==> config.mk <==
export PLATFORM = asap7
export DESIGN_NAME = link_interface_flat
export DESIGN_NICKNAME = d
export VERILOG_FILES = /design/src/rtl/link_interface_pkg.sv /design/src/rtl/link_interface_if.sv /design/src/rtl/link_interface_sync_fifo.sv /design/src/rtl/link_interface.sv /design/src/flat_wrapper.sv
export SDC_FILE = /design/constraint.sdc
export NUM_CORES = 1
export LEC_CHECK = 0
export ABC_AREA = 1
export BUFFER_PORTS_ARGS = -buffer_cell BUFx4_ASAP7_75t_R
export CORE_UTILIZATION = 50
export CORNER = TC
export DETAILED_ROUTE_END_ITERATION = 8
export PLACE_DENSITY = 0.69
export SLEW_MARGIN = 20
export SYNTH_ARGS = -nofsm -noshare
export SYNTH_HDL_FRONTEND = slang
export SYNTH_HIERARCHICAL = 1
export SYNTH_MINIMUM_KEEP_SIZE = 0
export SYNTH_SLANG_ARGS = --single-unit
export TNS_END_PERCENT = 1
==> constraint.sdc <==
# times in ps, capacitances in fF
create_clock -name clk -period 1138 [get_ports clk]
set_clock_uncertainty 15 [all_clocks]
set_input_delay 0 -clock clk [delete_from_list [all_inputs] [get_ports clk]]
set_output_delay 0 -clock clk [all_outputs]
set_load 1 [all_outputs]
==> src/rtl/link_interface_pkg.sv <==
// Shared constants for the link bridge: register offsets, STATUS bit
// positions and the flit width.
package link_if_pkg;

    localparam int unsigned FLIT_W = 16;

    // Register offsets within the 4-word window (address_rw[1:0]).
    localparam logic [1:0] REG_TX_DATA = 2'd0;
    localparam logic [1:0] REG_STATUS  = 2'd1;
    localparam logic [1:0] REG_RX_DATA = 2'd2;
    localparam logic [1:0] REG_RX_POP  = 2'd3;

    // STATUS register bit positions.
    localparam int unsigned STAT_TX_FULL    = 0;
    localparam int unsigned STAT_TX_EMPTY   = 1;
    localparam int unsigned STAT_RX_EMPTY   = 2;
    localparam int unsigned STAT_RX_FULL    = 3;
    localparam int unsigned STAT_TX_OVF     = 4;
    localparam int unsigned STAT_RX_OVF     = 5;
    localparam int unsigned STAT_RX_CNT_LSB = 8;
    localparam int unsigned STAT_TX_CNT_LSB = 12;
    localparam int unsigned STAT_CNT_W      = 4;

endpackage

==> src/rtl/link_interface_if.sv <==
// Valid/ready handshake bundle between the bridge and the photonic link.
// The master side is the bridge; the slave side is the link.
interface link_interface_if;
    import link_if_pkg::*;

    logic [FLIT_W-1:0] tx_data;
    logic              tx_valid;
    logic              tx_ready;
    logic [FLIT_W-1:0] rx_data;
    logic              rx_valid;
    logic              rx_ready;

    modport master (
        output tx_data,
        output tx_valid,
        input  tx_ready,
        input  rx_data,
        input  rx_valid,
        output rx_ready
    );

    modport slave (
        input  tx_data,
        input  tx_valid,
        output tx_ready,
        output rx_data,
        output rx_valid,
        input  rx_ready
    );

endinterface

==> src/rtl/link_interface_sync_fifo.sv <==
// Single-clock FIFO with synchronous active-high reset. Full/empty come
// from pre-edge state, so a push into a full FIFO is refused even when a
// pop happens on the same edge. rdata reads zero while empty.
module sync_fifo #(
    parameter int unsigned WIDTH = 16,
    parameter int unsigned DEPTH = 8
) (
    input  logic                   clk,
    input  logic                   rst,
    input  logic                   push,
    input  logic                   pop,
    input  logic [WIDTH-1:0]       wdata,
    output logic [WIDTH-1:0]       rdata,
    output logic                   full,
    output logic                   empty,
    output logic [$clog2(DEPTH):0] count
);

    localparam int unsigned PW = $clog2(DEPTH);

    logic [WIDTH-1:0] mem [DEPTH];
    logic [PW-1:0]    wptr;
    logic [PW-1:0]    rptr;
    logic             do_push;
    logic             do_pop;

    assign full    = (count == ($clog2(DEPTH)+1)'(DEPTH));
    assign empty   = (count == '0);
    assign do_push = push && !full;
    assign do_pop  = pop && !empty;
    assign rdata   = empty ? '0 : mem[rptr];

    // Pointer and occupancy update; pointers wrap naturally (DEPTH is a power of two).
    always_ff @(posedge clk) begin
        if (rst) begin
            wptr  <= '0;
            rptr  <= '0;
            count <= '0;
        end else begin
            if (do_push) wptr <= wptr + 1'b1;
            if (do_pop)  rptr <= rptr + 1'b1;
            case ({do_push, do_pop})
                2'b10:   count <= count + 1'b1;
                2'b01:   count <= count - 1'b1;
                default: count <= count;
            endcase
        end
    end

    // Storage write; no reset needed since reads are masked while empty.
    always_ff @(posedge clk) begin
        if (!rst && do_push) mem[wptr] <= wdata;
    end

endmodule

==> src/rtl/link_interface.sv <==
// Memory-mapped bridge between the processor data port and one photonic
// link: a 4-word register window feeding a TX FIFO and draining an RX FIFO.
module link_interface
    import link_if_pkg::*;
#(
    parameter logic [15:0] BASE_ADDR  = 16'hFF00,
    parameter int unsigned FIFO_DEPTH = 8
) (
    input  logic              clk,
    input  logic              rst,
    input  logic [15:0]       address_rw,
    input  logic [15:0]       data_in,
    input  logic              memory_write_enable,
    output logic              io_hit,
    output logic [15:0]       io_read_data,
    link_interface_if.master  link,
    output logic              rx_pending
);

    localparam int unsigned CW = $clog2(FIFO_DEPTH) + 1;

    logic [1:0]        offset;
    logic              reg_wr;
    logic              tx_push;
    logic              tx_pop;
    logic              rx_push;
    logic              rx_pop;
    logic              status_wr;
    logic              tx_full;
    logic              tx_empty;
    logic              rx_full;
    logic              rx_empty;
    logic [CW-1:0]     tx_count;
    logic [CW-1:0]     rx_count;
    logic [FLIT_W-1:0] rx_head;
    logic              tx_ovf;
    logic              rx_ovf;
    logic              tx_ovf_set;
    logic              rx_ovf_set;
    logic [15:0]       status;

    assign io_hit    = (address_rw[15:2] == BASE_ADDR[15:2]);
    assign offset    = address_rw[1:0];
    assign reg_wr    = memory_write_enable && io_hit;
    assign tx_push   = reg_wr && (offset == REG_TX_DATA);
    assign status_wr = reg_wr && (offset == REG_STATUS);
    assign rx_pop    = reg_wr && (offset == REG_RX_POP);

    assign link.tx_valid = !tx_empty;
    assign link.rx_ready = !rx_full && !rst;
    assign rx_pending    = !rx_empty;

    assign tx_pop  = link.tx_valid && link.tx_ready;
    assign rx_push = link.rx_valid && link.rx_ready;

    assign tx_ovf_set = tx_push && tx_full;
    assign rx_ovf_set = link.rx_valid && !link.rx_ready;

    sync_fifo #(.WIDTH(FLIT_W), .DEPTH(FIFO_DEPTH)) u_tx_fifo (
        .clk   (clk),
        .rst   (rst),
        .push  (tx_push),
        .pop   (tx_pop),
        .wdata (data_in),
        .rdata (link.tx_data),
        .full  (tx_full),
        .empty (tx_empty),
        .count (tx_count)
    );

    sync_fifo #(.WIDTH(FLIT_W), .DEPTH(FIFO_DEPTH)) u_rx_fifo (
        .clk   (clk),
        .rst   (rst),
        .push  (rx_push),
        .pop   (rx_pop),
        .wdata (link.rx_data),
        .rdata (rx_head),
        .full  (rx_full),
        .empty (rx_empty),
        .count (rx_count)
    );

    // Sticky overflow flags: set beats clear when both land on one edge.
    always_ff @(posedge clk) begin
        if (rst) begin
            tx_ovf <= 1'b0;
            rx_ovf <= 1'b0;
        end else begin
            tx_ovf <= tx_ovf_set || (tx_ovf && !(status_wr && data_in[STAT_TX_OVF]));
            rx_ovf <= rx_ovf_set || (rx_ovf && !(status_wr && data_in[STAT_RX_OVF]));
        end
    end

    // STATUS word assembly.
    always_comb begin
        status = '0;
        status[STAT_TX_FULL]  = tx_full;
        status[STAT_TX_EMPTY] = tx_empty;
        status[STAT_RX_EMPTY] = rx_empty;
        status[STAT_RX_FULL]  = rx_full;
        status[STAT_TX_OVF]   = tx_ovf;
        status[STAT_RX_OVF]   = rx_ovf;
        status[STAT_RX_CNT_LSB +: STAT_CNT_W] = STAT_CNT_W'(rx_count);
        status[STAT_TX_CNT_LSB +: STAT_CNT_W] = STAT_CNT_W'(tx_count);
    end

    // Zero-latency register read mux; zero outside the window.
    always_comb begin
        io_read_data = '0;
        if (io_hit) begin
            case (offset)
                REG_STATUS:  io_read_data = status;
                REG_RX_DATA: io_read_data = rx_head;
                default:     io_read_data = '0;
            endcase
        end
    end

endmodule

==> src/flat_wrapper.sv <==
// flat-port wrapper written by rule: the top's interface ports become plain ports
module link_interface_flat import link_if_pkg::*;
#(
    parameter logic [15:0] BASE_ADDR  = 16'hFF00,
    parameter int unsigned FIFO_DEPTH = 8
)
  (clk, rst, address_rw, data_in, memory_write_enable, io_hit, io_read_data, rx_pending, link_tx_data, link_tx_valid, link_tx_ready, link_rx_data, link_rx_valid, link_rx_ready);
  link_interface_if link_i ();
  input  logic clk;
  input  logic rst;
  input  logic [15:0] address_rw;
  input  logic [15:0] data_in;
  input  logic memory_write_enable;
  output logic io_hit;
  output logic [15:0] io_read_data;
  output logic rx_pending;
  output wire logic [$bits(link_i.tx_data)-1:0] link_tx_data;
  output wire logic [$bits(link_i.tx_valid)-1:0] link_tx_valid;
  input wire logic [$bits(link_i.tx_ready)-1:0] link_tx_ready;
  input wire logic [$bits(link_i.rx_data)-1:0] link_rx_data;
  input wire logic [$bits(link_i.rx_valid)-1:0] link_rx_valid;
  output wire logic [$bits(link_i.rx_ready)-1:0] link_rx_ready;
  assign link_tx_data = link_i.tx_data;
  assign link_tx_valid = link_i.tx_valid;
  assign link_i.tx_ready = link_tx_ready;
  assign link_i.rx_data = link_rx_data;
  assign link_i.rx_valid = link_rx_valid;
  assign link_rx_ready = link_i.rx_ready;
  link_interface #(.BASE_ADDR(BASE_ADDR), .FIFO_DEPTH(FIFO_DEPTH)) u_core (.clk(clk), .rst(rst), .address_rw(address_rw), .data_in(data_in), .memory_write_enable(memory_write_enable), .io_hit(io_hit), .io_read_data(io_read_data), .link(link_i), .rx_pending(rx_pending));
endmodule
==> results of run 1 <==
==> cell families after synthesis <==
kind of cell	after synthesis	synth area share (%)
XOR/XNOR	6	0.4282
AND/OR/NAND/NOR	714	30.16
buffers and inverters	255	7.870
flip-flops	284	36.85
adder cells (fa/ha/maj)	2	0.1817
AO/OA/AOI/OAI	600	24.50
==> cell usage after synthesis (all sizes together) <==
cell / instances
AO21: 512
DFFHQN: 284
AND3: 42
NAND3: 7
XNOR2: 2
FA: 2
NOR2: 69
XOR2: 4
INV: 79
OA21: 14
AO22: 14
AND2: 24
OAI21: 48
BUF: 176
OR4: 224
NAND2: 312
AOI21: 12
OR3: 36
==> area by class of cell <==
type	instances	share of cell area, %
Clock buffer	58	3.374
Clock inverter	2	0.05747
Inverter	79	1.448
Multi-Input combinational cell	1322	48.96
Sequential cell	284	32.66
Tap cell	156	1.793
Timing Repair Buffer	340	11.71
==> sequential cells by signal, summed over array words and instances, names as in the netlist, named ones only <==
name	count
u_core/rx_ovf	1
u_core/tx_ovf	1
u_core/u_rx_fifo/count	4
u_core/u_rx_fifo/mem	128
u_core/u_rx_fifo/rptr	3
u_core/u_rx_fifo/wptr	3
u_core/u_tx_fifo/count	4
u_core/u_tx_fifo/mem	128
u_core/u_tx_fifo/rptr	3
u_core/u_tx_fifo/wptr	3
==> layer usage <==
metal	vias up	share of wire, %	GRT usage [%]
M1	6893	-	-
M2	9619	36	28.26
M3	1254	51	26.09
M4	122	11	2.292
M5	0	2.4	2.363
M6	0	0	0
M7	-	0	0
==> how the worst min path moves through the flow <==
| stage | slack [ps] | start | cells after the start | endpoint |
|---|---|---|---|---|
| 3_3_place_gp | 17 | rst | 2 | u_core/tx_ovf |
| 3_5_place_dp | 18 | rst | 2 | u_core/tx_ovf |
| 5_1_grt | 0.07 | link_rx_data[2] | 8 | u_core/u_rx_fifo/mem[2][2] |
| 6_report | 5 | data_in[11] | 8 | u_core/u_tx_fifo/mem[7][11] |
| 2_1_floorplan | -20 | rst | 1 | u_core/rx_ovf |
| 4_1_cts | 0.09 | data_in[11] | 8 | u_core/u_tx_fifo/mem[1][11] |
==> power breakdown <==
| group | switching (W) | leakage (nW) | internal (W) | total (W) |
|---|---|---|---|---|
| combinational | 0.0000414 | 180 | 0.0000421 | 0.0000837 |
| clock | 0.000109 | 11.4 | 0.000140 | 0.000249 |
| sequential | 0.00000871 | 61.3 | 0.000323 | 0.000331 |
==> worst register-to-register path, stage by stage, from the launching register on <==
cell and delay, ps:
DFFHQNx1 66, INVx1 30, NAND2x1 19, NOR2x1 21, NOR2x1 18, AND2x2 26, INVx1 12, AOI21x1 25
NAND2x2 77, NOR2x1 126, BUFx3 83, AO21x1 50, NAND2x1 14, BUFx2 18
==> stage by stage <==
step | util [%] | worst slack, ps | hold WS (ps) | power (W)
after detailed placement | 50.91 | 548.1 | 17.51 | 0.0004121
after CTS | 56.33 | 535.8 | 0.08769 | 0.0006640
after global routing | 56.91 | 499.8 | 0.06684 | 0.0006793
final | 56.91 | 523.4 | 5.462 | 0.0006639
after floorplan | - | 753.3 | -20.29 | 0.0003995
after global placement | 50.77 | 551.4 | 16.65 | 0.0004116
==> flow_metrics.tcl, run 1 <==
set metrics [dict create \
    synthTopCellsByArea "DFFHQNx1, AO21x1, NAND2x1" \
    ant_nets 0 \
    critPathRequiredTime_ps 1209 \
    drt_iter0_markers 459 \
    start_util_pct 50.41 \
    grt_max_degree 92 \
    finalSetupViolations 0 \
    cts_setup_buffers 0 \
    antenna-diode-count 0 \
    ys_seq_elements 284 \
    place_area_um2 226.9 \
    fin_crit_sh_pct 54.01 \
    area_growth_pct 12.90 \
    layout_commonest_cell "AO21x1" \
    hpwl_mm 3.021 \
    drive_above_1_share_pct 22.64 \
    yosys.area.top_type_share_pct 36.85 \
    die_area_um2 538.2 \
    crit_chain "INVx1 -> NAND2x1 -> NOR2x1 -> NOR2x1 -> AND2x2 -> INVx1 -> AOI21x1 -> NAND2x2 -> NOR2x1 -> BUFx3 -> AO21x1 -> NAND2x1 -> BUFx2" \
    cts_resized 0 \
    finish.instance_area_um2 253.7 \
    die_w_um 23.20 \
    cp_top_family "simple AND/OR/NAND/NOR gates" \
    pwr_density_cell_mw_per_mm2 2617 \
    multi_input_area_um2 124.2 \
    crit_start "u_core/u_rx_fifo/count[3]" \
    cts_tree "done" \
    drt_pass1_iterations 4 \
    vdd_drop_max_v 0.001213 \
    final_cell_mix "AO21x1, NAND2x1, DFFHQNx1" \
    regArea_um2 82.84 \
    timing.rr.start "u_core/u_rx_fifo/count[3]" \
    reg2reg_slack_ps 523 \
    gp_congestion 0.5481 \
    path_class "reg2reg" \
    clock_latency_ps 100 \
    slew_headroom_pct 23.25 \
    core_area_um2 445.8 \
    synth_top_area_cell "DFFHQNx1" \
    clock.fmax_mhz 1627 \
    dr_wl_m3_mm 2.785 \
    wl_m2_mm 1.994 \
    critPathSlowestCell "NOR2x1" \
    synth_nets 1916 \
    io_pins 89 \
    finalNonFillerCells 2241 \
    cp.depth 13 \
    io_buffer_count 88 \
    slowest_delay_ps 114 \
    crit_top_cell "NOR2x1" \
    fp-row-count 78 \
    cts.clk_slew.worst_paths_ps 16 \
    path_buf_inv 4 \
    reg2regPathDepth 13 \
    grt-ovfl-total 0 \
    grt_pass1_wl_mm 8.584 \
    drv_cap 0 \
    ys_seq_area_share_pct 36.85 \
    crit_arrival_ps 686 \
    setup_tns_ps 0 \
    fin_nets 2118 \
    synth.cell_area_um2 224.7 \
    cts-hold-fix-buffers 212 \
    dpl.cell_count 1957 \
    synth_warnings 35 \
    avgSynthCellArea_um2 0.1207 \
    critPathMaxFanout 42 \
    status "finished clean" \
    fillCellCount 2374 \
    vias 17890 \
    gr-usage-all-layers_pct 12.20 \
    cts_sinks 284 \
    cts-root-buf "BUFx4" \
    wl_m4_um 587 \
    fin_crit_ps 614.6 \
    avgViaCountPerCell 7.982 \
    htree_levels 2 \
    drc 0 \
    hp-class "in2reg" \
    startpoint_type "register" \
    r2r-end "u_core/u_rx_fifo/mem[1][15]" \
    cts_buffers 36 \
    grt_pass1_vias 16480 \
    syn-instance-count 1861 \
    tightest_slew_ps 245.6 \
    rsz0062_at_grt "no" \
    cellLeakagePower_nw 252.7 \
    dieHeight_um 23.20 \
    synth.distinct_cells 27 \
    hold_violations 0 \
    cts_max_path_buffers 3 \
    routedWlPerCell_um 2.453 \
    finalWirelength_mm 5.497 \
    crit_path_end "u_core/u_rx_fifo/mem[1][15]" \
    critPathCaptureType "register" \
    slew_violations 0 \
]
(Power assumes the default switching activity.)
==> run 2: changes to the inputs <==
Settings changed: ABC_AREA 1 to 0, PLACE_DENSITY 0.69 to 0.72.
Clock period 1138 ps to 490 ps, I/O delays scaled along.
==> run 2 against run 1 <==
  * Hold slack got worse by 0.74 ps
  * Global-route usage decreased by 2.4 points
  * Die area decreased by 9.0%
  * Clock power increased by 110%
  * Combinational power increased by 110%
  * Critical endpoint is now io_read_data[14]
  * Sequential power increased by 130%
  * Via count decreased by 21%
  * Routed wire length decreased by 27%
  * Critical path type is now reg2out
  * First-iteration DRC count decreased by 36%
  * Register-to-register slack got worse by 470 ps
  * Setup slack got worse by 500 ps
==> flow_metrics.tcl, run 2 <==
set metrics [dict create \
    antenna-diode-count 0 \
    final_cell_mix "NAND2x1, DFFHQNx1, BUFx2" \
    synthXorXnorAreaFrac_pct 0.7914 \
    area_growth_pct 13.38 \
    io_buffer_count 88 \
    slew_violations 0 \
    hp-class "in2reg" \
    grt_pass1_vias 12830 \
    critPathMaxFanout 128 \
    startpoint_type "register" \
    place_area_um2 206.8 \
    synth_compound_area_share_pct 22.04 \
    cts_buffers 36 \
    grt-ovfl-total 0 \
    fp-row-count 74 \
    layout_commonest_cell "NAND2x1" \
    clock.fmax_mhz 2134 \
    grt_pass1_wl_mm 6.371 \
    cts_max_path_buffers 3 \
    synthAdderAreaFrac_pct 0.2015 \
    drt_iter0_markers 293 \
    gr-usage-all-layers_pct 9.849 \
    path_class "reg2out" \
    finalSetupViolations 0 \
    drt_pass1_iterations 4 \
    fin_crit_ps 468.6 \
    synth_common_cells "NAND2x1, DFFHQNx1, OA21x2" \
    ys_seq_area_share_pct 40.87 \
    setup_ws_ps 21.38 \
    cellLeakagePower_nw 236.4 \
    fin_crit_sh_pct 95.64 \
    ant_nets 0 \
    htree_levels 2 \
    ys.flop_type "DFFHQNx1" \
    ys_seq_elements 284 \
    status "finished clean" \
    avgViaCountPerCell 7.077 \
    postSynth.asyncResetShare_pct 0 \
    synth_warnings 35 \
    synth.distinct_cells 38 \
    cts_sinks 284 \
    synth.cell_area_um2 202.6 \
    yosysMostFrequentCell "NAND2x1" \
    grt_max_degree 129 \
    routedWlPerCell_um 2.016 \
    synth_comb_area_leader "simple AND/OR/NAND/NOR gates" \
    rsz0062_at_grt "no" \
    dieHeight_um 22.13 \
    syn-instance-count 1574 \
    finalWirelength_mm 4.012 \
    drc 0 \
    largestRegisters "u_core/u_rx_fifo/mem: 128 flops, u_core/u_tx_fifo/mem: 128 flops" \
    cts.clk_slew.worst_paths_ps 16 \
    io_pins 89 \
    die_area_um2 489.8 \
    finish.instance_area_um2 229.8 \
    synthTopCellsByArea "DFFHQNx1, NAND2x1, OA21x2" \
    fin_total_pwr_w 0.001473 \
    post-route-util_pct 57.25 \
    yosys.area.top_type_share_pct 40.87 \
    die_w_um 22.13 \
    dp_slack_ps 56.62 \
    avgSynthCellArea_um2 0.1287 \
    gp_congestion 0.5531 \
    clock_latency_ps 92 \
    fin_nets 1880 \
    pwr_density_cell_mw_per_mm2 6409 \
    fillCellCount 2069 \
    regArea_um2 82.87 \
    cts-root-buf "BUFx4" \
    critPathCaptureType "output pin" \
    vdd_drop_max_v 0.002421 \
    core_area_um2 401.4 \
    cts-hold-fix-buffers 203 \
    hold_violations 0 \
    cts_resized 0 \
    cts_setup_buffers 0 \
    slew_headroom_pct 32.43 \
    synth_top_area_cell "DFFHQNx1" \
    critPathRequiredTime_ps 475 \
    synth-simple-area-share_pct 26.43 \
    tightest_slew_ps 216.2 \
    crit_arrival_ps 454 \
    drive_above_1_share_pct 42.24 \
    drv_cap 0 \
    hpwl_mm 2.439 \
    multi_input_area_um2 100.2 \
    cts_tree "done" \
    synth_nets 1629 \
    vias 14080 \
    start_util_pct 50.49 \
    setup_tns_ps 0 \
]
[run 2: cell count changes after synthesis, sizes merged, moves of 8 or more]
cell / previous run / this run
AO21: 512 / 66
BUF: 176 / 111
NAND2: 312 / 335
INV: 79 / 167
OR4: 224 / 8
OA21: 14 / 197
OR5: 0 / 8
OAI21: 48 / 3
OR3: 36 / 68
OA211: 0 / 130
[run 2: routing by layer]
layer	share of wire, %	vias up	routed length, um	GRT usage (%)
M2	40	7640	1620	23.26
M7	0	-	0	0
M6	0	0	0	0
M3	50	626	2014	20.82
M4	7.1	104	285	1.890
M1	-	5713	-	-
M5	2.3	0	93	1.731
[run 2: path summary, 6_finish.rpt]
kind	from	endpoint	slack [ps]	cells after the start
max reg2reg	u_core/u_rx_fifo/count[1]	u_core/u_rx_fifo/mem[6][9]	54	11
min reg2reg	u_core/u_tx_fifo/rptr[0]	register	47	2
max	register	io_read_data[14]	21	7
min	link_rx_data[3]	u_core/u_rx_fifo/mem[6][3]	5	6
[run 2: report_power, final]
group	switching (W)	total (W)	internal, W	leakage (nW)
Combinational	0.0000646	0.000172	0.000107	165
Clock	0.000237	0.000529	0.000293	10.2
Sequential	0.0000270	0.000771	0.000744	61.4
Total	0.000328	0.00147	0.00114	236
[run 2: final cells by class]
type / instances / area share [%]
inverter: 167 / 3.205
clock buffer: 55 / 3.420
timing repair buffer: 324 / 11.81
tap: 148 / 1.878
sequential: 284 / 36.07
multi-input combinational: 1012 / 43.62
[run 2: metrics by stage]
stage	instances	hold WS, ps
after floorplan	1574	-20.29
final	1990	4.726
after detailed placement	1728	23.48
after global routing	1990	0.7865
after global placement	1728	23.20
after CTS	1986	0.09520
[run 2: cells by family (layout without fill, tap and decap cells)]
| kind of cell | Yosys count | count (layout) |
|---|---|---|
| fa+ha+maj | 2 | 2 |
| simple gates | 580 | 580 |
| buf+inv | 278 | 546 |
| compound gates | 420 | 420 |
| flops | 284 | 284 |
| xor+xnor | 10 | 10 |
[run 2: critical path, stage by stage, from the launching register on]
cell and delay, ps:
DFFHQNx3 68, BUFx10 41, OA211x2 71, OR3x1 30
AND3x1 19, AO22x1 29, AND2x4 20, BUFx4 25
==> run 3: changes to the inputs <==
Settings changed: BUFFER_PORTS_ARGS -buffer_cell BUFx4_ASAP7_75t_R to -buffer_cell BUFx2_ASAP7_75t_R, CAP_MARGIN from default to 20.
==> run 3 against run 2 <==
  * Clock-buffer cell count increased by 1
  * Register-to-register slack got worse by 33 ps
  * Design area decreased by 0.41%
  * Critical path type unchanged
==> flow_metrics.tcl, run 3 (same netlist as run 2, synthesis figures left out) <==
set metrics [dict create \
    cts_max_path_buffers 3 \
    tightest_slew_ps 207.9 \
    cts-root-buf "BUFx4" \
    crit_chain "BUFx6f -> OA211x2 -> OR3x1 -> AND3x1 -> AO22x1 -> AND2x4 -> BUFx2" \
    grt_pass1_vias 12840 \
    vias 14170 \
    io_buffer_count 88 \
    cts_buffers 35 \
    rsz0062_at_grt "no" \
    path_class "reg2out" \
    htree_levels 2 \
    dr_wl_m3_mm 1.979 \
    vdd_drop_max_v 0.002596 \
    cts_sinks 284 \
    start_util_pct 50.49 \
    cellLeakagePower_nw 232.1 \
    slew_violations 0 \
    cts_setup_buffers 0 \
    fin_crit_sh_pct 96.66 \
    finalWirelength_mm 4.032 \
    fin_nets 1895 \
    hpwl_mm 2.423 \
    status "finished clean" \
    wl_m2_mm 1.642 \
    wl_m4_um 302 \
    final_cell_mix "NAND2x1, BUFx2, DFFHQNx1" \
    cp_top_family "flip-flops" \
    fin_crit_ps 473.6 \
    place_area_um2 204.1 \
    core_area_um2 401.4 \
    cts.clk_slew.worst_paths_ps 15 \
    grt-ovfl-total 0 \
    drive_above_1_share_pct 42.80 \
    crit_arrival_ps 459 \
    slew_headroom_pct 35.04 \
    dieHeight_um 22.13 \
    layout_commonest_cell "NAND2x1" \
    routedWlPerCell_um 2.008 \
    critPathMaxFanout 55 \
    grt_pass1_wl_mm 6.369 \
    die_w_um 22.13 \
    ant_nets 0 \
    cts_tree "done" \
    gp_congestion 0.5807 \
    startpoint_type "register" \
    clock.fmax_mhz 2111 \
    avgViaCountPerCell 7.058 \
    setup_tns_ps 0 \
    fp-row-count 74 \
    finalSetupViolations 0 \
    drc 0 \
    hp-class "in2reg" \
    drt_iter0_markers 262 \
    pwr_density_cell_mw_per_mm2 6514 \
    hold_violations 0 \
    finish.instance_area_um2 228.8 \
    clock_latency_ps 95 \
    antenna-diode-count 0 \
    drt_pass1_iterations 4 \
    critPathRequiredTime_ps 475 \
    grt_max_degree 71 \
    die_area_um2 489.8 \
    gr-usage-all-layers_pct 9.914 \
    path_buf_inv 2 \
    fillCellCount 2002 \
    slowest_delay_ps 105 \
    io_pins 89 \
    critPathCaptureType "output pin" \
    critPathSlowestCell "DFFHQNx3" \
    largestRegisters "u_core/u_rx_fifo/mem: 128 flops, u_core/u_tx_fifo/mem: 128 flops" \
    drv_cap 0 \
    area_growth_pct 12.92 \
]
==> run 3: final cells by class <==
| class | instances | area (um2) | share of cell area (%) |
|---|---|---|---|
| multi-input cells | 1012 | 100.2 | 43.80 |
| repair buffers | 340 | 25.81 | 11.28 |
| well taps | 148 | 4.316 | 1.886 |
| clock inverters | 1 | 0.07290 | 0.03186 |
| clock buffers | 56 | 8.165 | 3.568 |
| inverters | 167 | 7.363 | 3.218 |
| flip-flops and latches | 284 | 82.87 | 36.22 |
==> run 3: timing repair <==
action | CTS | global route
endpoints found under the hold margin | 282 | 0
hold buffers | 226 | 0
resized for setup | 0 | 0
==> run 3: metrics by stage <==
step           std cells  power (W)  worst slack [ps]  util (%)  hold WS [ps]
2_1_floorplan       1574  0.0009034             83.74         -        -20.29
3_3_place_gp        1725  0.0009307             66.08     50.85         20.04
3_5_place_dp        1725  0.0009318             61.69     50.85         20.59
4_1_cts             2008   0.001494             28.11     57.01         2.144
5_1_grt             2008   0.001528             7.428     57.01         1.317
6_report            2008   0.001491             16.37     57.01         7.445
==> run 3: routing by layer <==
layer / vias up / track usage [%] / part of all wire (%)
M1: 5746 / - / -
M6: 2 / 0 / 0
M7: - / 0.09240 / 0.074
M2: 7671 / 23.18 / 41
M3: 647 / 20.61 / 49
M5: 2 / 2.097 / 2.6
M4: 105 / 2.202 / 7.5
==> run 3: worst paths after layout <==
kind | startpoint | to | slack [ps] | cells after the start
worst max-delay path | register | io_read_data[12] | 16 | 7
worst max register to register | u_core/u_rx_fifo/count[1] | u_core/u_rx_fifo/mem[6][11] | 20 | 11
worst min-delay path | address_rw[9] | u_core/rx_ovf | 7 | 6
worst min register to register | u_core/u_tx_fifo/mem[1][11] | u_core/u_tx_fifo/mem[1][11] | 51 | 2
==> run 3: report_power, final <==
part	leakage, nW	switching, W	internal, W
Clock	10.8	0.000240	0.000308
Sequential	61.4	0.0000273	0.000744
Combinational	160	0.0000654	0.000105
Total	232	0.000333	0.00116
==> run 3: worst reg2reg max path, delay by kind of cell, from the launching register on <==
| family | cells | stage delay, ps |
|---|---|---|
| and+or+nand+nor | 6 | 261 |
| AOI/OAI and AO/OA | 2 | 66 |
| DFF | 1 | 65 |
| buffers and inverters | 3 | 55 |
